$ cat src/rtl/mem_arbiter.sv
// rtl/mem_arbiter.sv - two-port (fetch/data) arbiter onto one shared memory port with timeout
//
// Build option: define ARB_ROUND_ROBIN_EN for round-robin arbitration on
// simultaneous requests; otherwise the data port always wins contention.
//
// Ports:
//   clk, reset                       single clock, synchronous active-high reset
//   if_req, if_addr                  fetch request (held until if_ready)
//   if_rdata, if_ready               fetch response (one-cycle ready pulse)
//   d_req, d_we, d_addr, d_wdata     data request (held until d_ready)
//   d_rdata, d_ready                 data response (one-cycle ready pulse)
//   mem_req, mem_we, mem_addr,
//   mem_wdata                        shared memory request (held until mem_ack)
//   mem_rdata, mem_ack               shared memory response (ack is a pulse)
//   err                              one-cycle pulse when a request times out
module mem_arbiter #(
    parameter int ADDR_WIDTH = 32,
    parameter int DATA_WIDTH = 32,
    parameter int TIMEOUT    = 15
) (
    input  logic                  clk,
    input  logic                  reset,
    input  logic                  if_req,
    input  logic [ADDR_WIDTH-1:0] if_addr,
    output logic [DATA_WIDTH-1:0] if_rdata,
    output logic                  if_ready,
    input  logic                  d_req,
    input  logic                  d_we,
    input  logic [ADDR_WIDTH-1:0] d_addr,
    input  logic [DATA_WIDTH-1:0] d_wdata,
    output logic [DATA_WIDTH-1:0] d_rdata,
    output logic                  d_ready,
    output logic                  mem_req,
    output logic                  mem_we,
    output logic [ADDR_WIDTH-1:0] mem_addr,
    output logic [DATA_WIDTH-1:0] mem_wdata,
    input  logic [DATA_WIDTH-1:0] mem_rdata,
    input  logic                  mem_ack,
    output logic                  err
);

    typedef enum logic [1:0] {IDLE, BUSY, DONE} state_t;

    // Value of the BUSY-cycle counter during the last cycle allowed to wait.
    localparam logic [7:0] BUSY_LAST = 8'(TIMEOUT - 1);

    state_t     state;
    state_t     state_nxt;
    logic       grant_d;      // 1: current transaction belongs to the data port
    logic [7:0] busy_cnt;
    logic       pick_d;
    logic       timeout_hit;

`ifdef ARB_ROUND_ROBIN_EN
    // Port favoured on the next simultaneous request; only contention moves it.
    logic rr_d;

    always_comb pick_d = d_req & (~if_req | rr_d);

    always_ff @(posedge clk) begin
        if (reset) begin
            rr_d <= 1'b1;
        end else if (state == IDLE && if_req && d_req) begin
            rr_d <= ~rr_d;
        end
    end
`else
    always_comb pick_d = d_req;
`endif

    // An ack on the final allowed cycle wins over the timeout.
    always_comb timeout_hit = (state == BUSY) && !mem_ack && (busy_cnt == BUSY_LAST);

    always_ff @(posedge clk) begin
        if (reset) begin
            state <= IDLE;
        end else begin
            state <= state_nxt;
        end
    end

    always_comb begin
        state_nxt = state;
        case (state)
            IDLE:    if (if_req || d_req) state_nxt = BUSY;
            BUSY: begin
                if (mem_ack)          state_nxt = DONE;
                else if (timeout_hit) state_nxt = IDLE;
            end
            DONE:    state_nxt = IDLE;
            default: state_nxt = IDLE;
        endcase
    end

    always_comb begin
        mem_req  = (state == BUSY);
        if_ready = (state == DONE) && !grant_d;
        d_ready  = (state == DONE) && grant_d;
    end

    // Request capture, response capture, counter and error pulse.
    always_ff @(posedge clk) begin
        if (reset) begin
            grant_d   <= 1'b0;
            busy_cnt  <= '0;
            mem_we    <= 1'b0;
            mem_addr  <= '0;
            mem_wdata <= '0;
            if_rdata  <= '0;
            d_rdata   <= '0;
            err       <= 1'b0;
        end else begin
            err <= timeout_hit;
            if (state == IDLE && (if_req || d_req)) begin
                grant_d   <= pick_d;
                busy_cnt  <= '0;
                mem_addr  <= pick_d ? d_addr : if_addr;
                mem_we    <= pick_d & d_we;
                mem_wdata <= pick_d ? d_wdata : '0;
            end
            if (state == BUSY) begin
                busy_cnt <= busy_cnt + 8'd1;
                if (mem_ack) begin
                    if (grant_d) d_rdata  <= mem_rdata;
                    else         if_rdata <= mem_rdata;
                end
            end
        end
    end

endmodule

$ cat config.mk
export PLATFORM = asap7
export DESIGN_NAME = mem_arbiter
export DESIGN_NICKNAME = d
export VERILOG_FILES = /design/src/rtl/mem_arbiter.sv
export SDC_FILE = /design/constraint.sdc
export NUM_CORES = 1
export LEC_CHECK = 0
export BUFFER_PORTS_ARGS = -buffer_cell BUFx2_ASAP7_75t_R
export CAP_MARGIN = 20
export CORE_UTILIZATION = 46
export CORNER = BC
export DETAILED_ROUTE_END_ITERATION = 8
export GPL_TIMING_DRIVEN = 0
export PLACE_DENSITY = 0.75
export SLEW_MARGIN = 20
export SYNTH_ARGS = -nofsm -noshare
export SYNTH_HDL_FRONTEND = slang
export SYNTH_SLANG_ARGS = --single-unit
$ cat constraint.sdc
# times in ps, capacitances in fF
create_clock -name clk -period 170 [get_ports clk]
set_input_delay 34 -clock clk [delete_from_list [all_inputs] [get_ports clk]]
set_output_delay 34 -clock clk [all_outputs]
set_load 2 [all_outputs]
# ---- Word-level counts from Yosys, hierarchy flattened
# Index checks and enable logic that the tools add are counted.
dict set report op_classes {
  reduce_logical 13
  mux 8
  add_sub_neg 1
  n_eq_ne 5
  bitwise_logic 2
}
# op n
set ops {}
lappend ops {{$mux W32} 2}
lappend ops {{$mux W8} 2}
lappend ops {{$add A8 B1 Y8 const B} 1}
lappend ops {{$eq A8 B4 Y1 const B} 1}
lappend ops {{$mux W2} 3}
lappend ops {{$reduce_and A3 Y1} 2}
lappend ops {{$logic_and A1 B1 Y1} 5}
lappend ops {{$pmux W2 S2} 1}
lappend ops {{$ne A3 B1 Y1 const B} 1}
lappend ops {{$eq A2 B1 Y1 const B} 1}
lappend ops {{$eq A2 B2 Y1 const B} 1}
lappend ops {{$logic_not A1 Y1} 2}
lappend ops {{$logic_not A2 Y1} 1}
lappend ops {{$ne A2 B2 Y1 const B} 1}
lappend ops {{$reduce_and A2 Y1} 1}
lappend ops {{$reduce_bool A2 Y1} 1}
lappend ops {{$and A1 B1 Y1} 1}
lappend ops {{$logic_or A1 B1 Y1} 1}
lappend ops {{$not A1 Y1} 1}
dict set report totals {
  in_bits 134
  elab_cells 38
  out_inout_bits 133
  register_bits 141
}

# ---- Depth between registers and ports, before layout
# Gate-level depths: netlist (run 1).
dict set report logic_depth {
  word_depth 6
  depth_mapped 7
  depth_no_buf 5
}

# ---- Worst setup path after synthesis (run 1)
# OpenSTA, ideal clock, no wires.
dict set report synth_path {
  kind {register to register}
  startpoint {reg busy_cnt[4]}
  endpoint {reg busy_cnt[7]}
  stages_incl_launch_ff 5
  path_buffers 0
  synth_period_minus_slack_ps 170.6
  required_ps 155.2
  setup_ps 14.8
  t_arrival_ps 155.8
  path_slack_ps -0.6
  cell_sequence {DFFHQNx1 OR5x1 OR4x1 OR4x1 OAI21x1}
}
dict set report synth_via {
  elab_chain_len 2
}
# element line_no
set synth_rtl {}
lappend synth_rtl {{from (decl)} 50} ;# logic [7:0] busy_cnt;
lappend synth_rtl {{from (signal assigned)} 122} ;# busy_cnt <= busy_cnt + 8'd1;
lappend synth_rtl {{$add A8 B1 Y8} 122}
lappend synth_rtl {{$mux W8} 121} ;# if (state == BUSY) begin
# No other way between the ends.
# A chain may end at the register's enable or synchronous reset.

# ---- Worst setup path after layout (run 1)
dict set report layout_path {
  startpoint {reg state[0]}
  endpoint {out d_ready}
}
dict set report layout_via {
  elab_chain_len 2
}
# element line_no
set layout_rtl {}
lappend layout_rtl {{from (decl)} 47} ;# state_t state;
lappend layout_rtl {{from (signal assigned)} 78} ;# state <= state_nxt;
lappend layout_rtl {{$eq A2 B2 Y1} 98} ;# d_ready = (state == DONE) && grant_d;
lappend layout_rtl {{$logic_and A1 B1 Y1} 98}
lappend layout_rtl {{to (decl)} 32} ;# output logic d_ready,
# No other way between the ends.

==> out/results.tsv, run 1 <==
metric	value	unit
outcome	finished, violations left	
violations	negative setup slack	
drive_gt1_frac	0.596	
path_cells	BUFx6f, BUFx6f, AND3x1, BUFx3	
final_util	0.716	
start_util	0.472	
wl_per_cell	1.96	um
max_freq	5.09	GHz
reg2reg_to	busy_cnt[3]	
grt_pass1_vias	7572	
synth_top_cell_area_share	0.452	
yosysWarnings	1	
share_clk_of_total_power	0.395	
synth.distinct_cells	26	
switching_share	0.270	
r2r_start	state[0]	
clk_latency	62	ps
layout_commonest_cell	BUFx2	
hold_class	in2reg	
fin_crit_sh	1.16	
rsz0062_at_grt	true	
yosys-top-cells-area	DFFHQNx1 (45%), OA211x2 (13%), NAND2x1 (9.5%), INVx1 (8.2%), AOI211x1 (6.4%)	
cts-root-buf	BUFx4	
hold_ws	2.06	ps
slowest_delay	39	ps
synth-seq-cells	141	
final_max_slew_viol_count	0	
crit_top_cell	BUFx6f	
hold_viol	0	
finalClockSkew	3.41	ps
synth_area_leader_cell	DFFHQNx1	
seqPwrFrac	0.386	
syn_area	90.9	um^2
vias_per_cell	6.40	
drc	0	
final_area	138	um^2
cp_num_buf_inv	3	
diodes	0	
holdPathStages	4	
io-pin-count	267	
core_region_area	193	um^2
intPower	2.71	mW
postSynthAreaPerCell	0.128	um^2
clock_path_buffers	2	
cts.clk_slew.worst_paths	12	ps
power_density	26900	nW/um^2
start_kind	register	
setup_violations	139	
cts.sinks	141	
placed_cell_area	113	um^2
pwr-share-comb	0.219	
grt_util_m4	0.0447	
drt-total-wl	2500	um
die_w	16.1	um
leakage	90.0	nW
worst-path-stages	4	
fin_ws	-26.4	ps
pre_cts_slack	-8.68	ps
cts_buffers	17	
cts_tree	built	
port-buffer-count	265	
r2r_slack	-21	ps
dieArea	258	um^2
path_class	reg2out	
first_iter_violations	158	
syn-num-nets	844	
fillerInstances	874	
reg2reg_depth	7	
tightest_slew	46.1	ps
htree_levels	4	
rows	51	
power	3.71	mW
hpwl	1670	um
crit_family	buffers and inverters	
overflow	0	
synthToLayoutAreaGrowth	51.7	%
crit_slowest_cell	DFFHQNx1	
whs_endpoint	mem_addr[24]	
vias	8142	
cp.arrival	162	ps
required	136	ps
relSlewSlack	0.856	
die_h	16.1	um
hold_start	d_addr[24]	
track_usage	0.109	
crit_fanout	6	
seq_area_frac_synth	0.452	
end_kind	primary output	
firstDrtPassIters	4	
synthCells	710	
ir_drop	10700	uV
grt_start_max_net_pins	17	
m3_usage	0.201	
finalNetCount	1291	
grt_pass1_wl	3690	um
busiest_layer	M2	
layout_common_cells	BUFx2 (381), INVx1 (171), DFFHQNx1 (141)	
cap_violations	0	
grtUsagem2	0.241	
gp_congestion	0.561	
drtAntennaViolNets	0	
period_minus_slack	196	ps
p_switching	1000	uW
==> per-stage QoR <==
stage                     cells  setup TNS, ps
after CTS                  1220           -643
final                      1272          -1409
after floorplan             710              0
after global placement     1077           -421
after detailed placement   1077           -459
after global routing       1272          -2102
==> power by group through the flow <==
stage | Combinational [mW] | Clock (mW) | Sequential (mW)
2_1_floorplan | 0.416 | 0 | 1.46
3_3_place_gp | 0.623 | 0 | 1.46
3_5_place_dp | 0.625 | 0 | 1.46
4_1_cts | 0.708 | 1.47 | 1.43
5_1_grt | 0.845 | 1.51 | 1.43
6_report | 0.812 | 1.46 | 1.43
==> repair_timing <==
item | CTS | global route
pin swaps | 7 | 41
cloned | 0 | 14
setup buffers | 14 | 11
hold endpoints to repair | 120 | 23
setup endpoints to repair | 69 | 133
hold buffers | 98 | 28
gates resized for setup | 23 | 124
==> cells by family (layout without fill, tap and decap cells) <==
family / Yosys count / after routing / synth area share
flops: 141 / 141 / 0.452
compound gates: 182 / 183 / 0.253
simple gates: 157 / 157 / 0.153
buf+inv: 230 / 689 / 0.141
==> worst register-to-register path: stages (launching register included) <==
cell,delay (ps)
DFFHQNx1,38
BUFx6f,16
BUFx3,13
BUFx6f,12
OA211x2,38
AOI21x1,24
AO21x1,19
AO33x2,23
==> final cells by class <==
type                       count  area (um^2)  area share
timing repair buffer         428         33.7       0.244
sequential                   141         41.1       0.298
clock buffer                  22         4.99      0.0362
tap                          102         2.97      0.0216
multi-input combinational    340         39.3       0.285
buffer                        55         6.52      0.0473
inverter                     174         7.68      0.0557
clock inverter                10         1.65      0.0120
==> cell usage after synthesis, drive strengths merged <==
cell type and number:
AND3 7, AOI21 3, OA211 100, OR5 1, OA21 3, OR3 4, AO21 5, INV 174
BUF 56, NAND2 99, AO33 1, AND5 1, OAI21 4, DFFHQN 141, NOR2 2, OR2 2
AND4 3, AOI211 33, AO32 33, OR4 4, AND2 34
==> sequential cells by signal, summed over array words and instances (netlist names) <==
register   count
mem_wdata     32
busy_cnt       8
mem_we         1
mem_addr      32
state          2
d_rdata       32
err            1
grant_d        1
if_rdata      32
==> metal layers <==
metal	part of all wire	wire, um
M7	0	0
M6	0	0
M5	0.065	162
M4	0.12	304
M3	0.46	1160
M2	0.35	875
==> how the worst max path moves through the flow <==
stage,slack [ps],startpoint,end
after floorplan,0.7,state[1],d_rdata[10]
after global placement,-8,state[1],d_rdata[18]
after detailed placement,-9,state[1],d_rdata[7]
after CTS,-26,state[0],if_ready
after global routing,-33,state[0],d_ready
final,-26,state[0],d_ready
No activity file was read; power rests on OpenSTA's default activity.
==> run 2, diff against run 1 <==
Settings changed: CORE_UTILIZATION 46 to 50, PLACE_DENSITY 0.75 to 0.78.
Clock period 170 ps to 210 ps, I/O delays scaled along.
==> run 2 against run 1 <==
Clock-buffer cell count decreased by 1; the flow now finishes without violations; critical endpoint unchanged; sequential share of layout area increased by 3.8 points; setup slack better by 34 ps; largest power group is now registers; clock power shrank 21%.
==> out/results.tsv, run 2 (synthesis gave the netlist of run 1 again) <==
metric	value	unit
htree_levels	4	
regArea	41.1	um^2
layout_common_cells	BUFx2 (328), INVx1 (171), DFFHQNx1 (141)	
dpl.cell_count	1073	
layout_commonest_cell	BUFx2	
fillerInstances	968	
power_density	23200	nW/um^2
track_usage	0.109	
placed_cell_area	113	um^2
clock_path_buffers	2	
fin_crit_sh	0.963	
cts_buffers	17	
drt-total-wl	2200	um
wl_per_cell	1.93	um
hold_viol	0	
core_region_area	178	um^2
tightest_slew	45.2	ps
cts.clk_slew.worst_paths	12	ps
start_util	0.511	
grt_pass1_vias	6923	
firstDrtPassIters	4	
crit_fanout	6	
multi_input_area	37.0	um^2
hold_class	in2reg	
clk_latency	62	ps
ir_drop	10700	uV
die_w	15.5	um
rsz0062_at_grt	false	
stdcell_count	1144	
gp_congestion	0.586	
cts.sinks	141	
first_iter_violations	132	
final_area	122	um^2
hpwl	1640	um
die_h	15.5	um
max_freq	4.94	GHz
outcome	complete, no violations	
rows	49	
grt_pass1_wl	3380	um
cap_violations	0	
port-buffer-count	265	
diodes	0	
synthToLayoutAreaGrowth	34.7	%
end_kind	primary output	
cts_tree	built	
dieArea	240	um^2
overflow	0	
io-pin-count	267	
finalNetCount	1167	
cts-root-buf	BUFx4	
path_class	reg2out	
start_kind	register	
finalClockSkew	4.13	ps
relSlewSlack	0.859	
setup_tns	0	ps
cp.arrival	160	ps
leakage	74.6	nW
vias	7469	
drive_gt1_frac	0.512	
period_minus_slack	202	ps
drtAntennaViolNets	0	
drc	0	
vias_per_cell	6.53	
final_max_slew_viol_count	0	
required	168	ps
grt_start_max_net_pins	17	
setup_violations	0	
## run 2: cell count changes in the layout (fill, tap and decap cells not counted), sizes merged
cell | before | now
OA211 | 101 | 100
CKINVDC | 3 | 2
BUF | 505 | 381
INV | 181 | 183
## run 2: what timing repair did
action | CTS | global route
pin swaps | 1 | 0
endpoints found under the setup margin | 1 | 3
gates resized for setup | 1 | 0
hold buffers | 18 | 15
hold endpoints to repair | 31 | 30
setup buffers | 3 | 3
cloned | 0 | 0
## run 2: worst max-delay path, stage by stage (launching register included)
cell	delay [ps]
DFFHQNx1	38
BUFx6f	18
INVx3	9
AND3x1	18
BUFx2	16
## run 2: path summary, 6_finish.rpt
| kind | to | slack (ps) | cells past startpoint | start |
|---|---|---|---|---|
| setup reg to reg | mem_wdata[25] | 10 | 9 | state[0] |
| hold / removal | state[1] | 6 | 3 | mem_ack |
| setup / recovery | d_ready | 8 | 4 | state[1] |
| hold reg to reg | mem_addr[30] | 40 | 1 | mem_addr[30] |
## run 2: cell type report
class	instances	area share
Buffer	56	0.0422
Clock buffer	21	0.0392
Clock inverter	11	0.0124
Inverter	174	0.0628
Multi-Input combinational cell	339	0.302
Sequential cell	141	0.336
Tap cell	98	0.0233
Timing Repair Buffer	304	0.182
## run 2: stage by stage
step / util / power [mW] / hold WS (ps) / worst slack [ps]
floorplan: - / 1.52 / 39.0 / 39.4
global placement: 0.636 / 1.69 / 40.1 / 24.4
detailed placement: 0.636 / 1.69 / 40.0 / 23.7
CTS: 0.681 / 2.84 / 0.0577 / 2.96
global route: 0.688 / 2.90 / 3.32 / 0.0730
finish: 0.688 / 2.83 / 5.95 / 7.69
## run 2: metal layers
layer,global-route usage,wire (um)
M6,0,0
M3,0.200,952
M4,0.0524,308
M7,0,0
M5,0.0440,131
M2,0.239,809
## run 2: where the power goes
part / total, mW / internal (mW) / switching [mW]
Combinational: 0.526 / 0.272 / 0.255
Clock: 1.15 / 0.689 / 0.465
Sequential: 1.15 / 1.11 / 0.0416
==> run 3, diff against run 2 <==
Clock period 210 ps to 200 ps, I/O delays scaled along.
==> run 3 against run 2 <==
Worst hold slack worse by 2.3 ps; sequential power is 5% higher; register-to-register slack hardly changed; die area stayed put; first-iteration DRC count is 14% lower; clock skew is 0.72 ps lower; total power is 5.1% higher; clock-buffer cell count stayed put; sequential cell count stayed put; non-clock buffer count is 1 higher; sequential share of layout area is 0.056 points lower; critical endpoint is now if_ready.
==> out/results.tsv, run 3 (synthesis gave the netlist of run 1 again) <==
metric	value	unit
path_cells	BUFx6f, INVx5, AND3x1, BUFx3	
track_usage	0.109	
hold_viol	0	
start_kind	register	
share_clk_of_total_power	0.407	
holdPathStages	3	
htree_levels	4	
synthToLayoutAreaGrowth	34.9	%
vias_per_cell	6.47	
r2r_slack	9	ps
clock_path_buffers	2	
fin_crit_sh	0.992	
p_switching	800	uW
die_w	15.5	um
cp_num_buf_inv	3	
grt_pass1_vias	6995	
start_util	0.511	
rsz0062_at_grt	true	
cts.clk_slew.worst_paths	12	ps
intPower	2.18	mW
layout_common_cells	BUFx2 (325), INVx1 (171), DFFHQNx1 (141)	
wl_per_cell	1.92	um
wl_m4	290	um
slowest_delay	38	ps
overflow	0	
crit_family	buffers and inverters	
die_h	15.5	um
ir_drop	10800	uV
period_minus_slack	198	ps
fillerInstances	962	
cts.sinks	141	
final_max_slew_viol_count	0	
outcome	complete, no violations	
grt_start_max_net_pins	17	
m2_length	822	um
drt-total-wl	2200	um
leakage	74.8	nW
cts_tree	built	
whs_endpoint	state[1]	
required	160	ps
drtAntennaViolNets	0	
power_density	24300	nW/um^2
layout_commonest_cell	BUFx2	
diodes	0	
cts-root-buf	BUFx4	
reg2reg_to	mem_wdata[25]	
vias	7403	
hold_start	mem_ack	
path_class	reg2out	
crit_fanout	6	
firstDrtPassIters	4	
dieArea	240	um^2
switching_share	0.268	
dpl.cell_count	1073	
grt_pass1_wl	3410	um
drive_gt1_frac	0.513	
finalClockSkew	3.41	ps
first_iter_violations	114	
io-pin-count	267	
hpwl	1640	um
cap_violations	0	
core_region_area	178	um^2
max_freq	5.04	GHz
setup_violations	0	
rows	49	
end_kind	primary output	
pwr-share-comb	0.186	
placed_cell_area	113	um^2
cts_buffers	17	
clk_latency	61	ps
crit_slowest_cell	DFFHQNx1	
port-buffer-count	265	
dr_wl_m3	956	um
finalNetCount	1168	
relSlewSlack	0.859	
seqPwrFrac	0.407	
tightest_slew	45.1	ps
gp_congestion	0.586	
drc	0	
stdcell_count	1145	
final_area	123	um^2
cp.arrival	158	ps
reg2reg_depth	8	
r2r_start	state[0]	
hold_class	in2reg	
==> run 3: changes by cell type in the layout (fill, tap and decap cells not counted) <==
cell   change
BUFx2      -3
BUFx3      +4
INVx2      -1
INVx3      -1
INVx5      +2
==> run 3: repair_timing <==
item,4_1_cts,5_1_grt
endpoints found under the setup margin,3,3
setup buffers,5,3
endpoints found under the hold margin,65,0
pin swaps,1,3
gates resized for setup,5,6
hold buffers,33,0
==> run 3: layout make-up <==
cell class | instances | area [um^2] | area share
sequential | 141 | 41.1 | 0.335
clock buffer | 21 | 4.80 | 0.0391
clock inverter | 11 | 1.52 | 0.0124
multi-input combinational | 339 | 37.0 | 0.302
tap | 98 | 2.86 | 0.0233
buffer | 56 | 5.16 | 0.0421
inverter | 174 | 7.76 | 0.0632
timing repair buffer | 305 | 22.4 | 0.183
==> run 3: how the worst max path moves through the flow <==
stage,startpoint,endpoint,depth (start not counted)
after detailed placement,mem_ack,if_rdata[10],7
after floorplan,busy_cnt[4],busy_cnt[7],4
after global placement,mem_ack,if_rdata[9],7
after CTS,state[1],d_ready,4
final,state[1],if_ready,4
after global routing,state[1],if_ready,4
==> run 3: power groups by stage <==
stage	Clock, mW	Sequential (mW)	Combinational [mW]
floorplan	0	1.24	0.354
global placement	0	1.24	0.529
detailed placement	0	1.24	0.531
CTS	1.22	1.21	0.553
global route	1.25	1.21	0.582
finish	1.21	1.21	0.555
==> run 3: layer usage <==
metal	vias to the layer above	GRT usage
M1	2974	-
M2	3741	0.243
M3	543	0.204
M4	143	0.0500
M5	2	0.0432
M6	0	0
M7	-	0
==> run 3: worst min-delay path: stages <==
cell and delay, ps:
BUFx2 11, BUFx2 14, AND3x1 11
==> run 3: through the flow <==
step | power, mW | setup slack, ps | utilization | TNS [ps] | hold WS, ps
floorplan | 1.59 | 29.4 | - | 0 | 39.0
global placement | 1.77 | 16.4 | 0.636 | 0 | 40.1
detailed placement | 1.77 | 15.7 | 0.636 | 0 | 40.0
CTS | 2.98 | 0.758 | 0.687 | 0 | 2.89
global route | 3.05 | -5.38 | 0.689 | -10.1 | 1.32
finish | 2.98 | 1.61 | 0.689 | 0 | 3.67
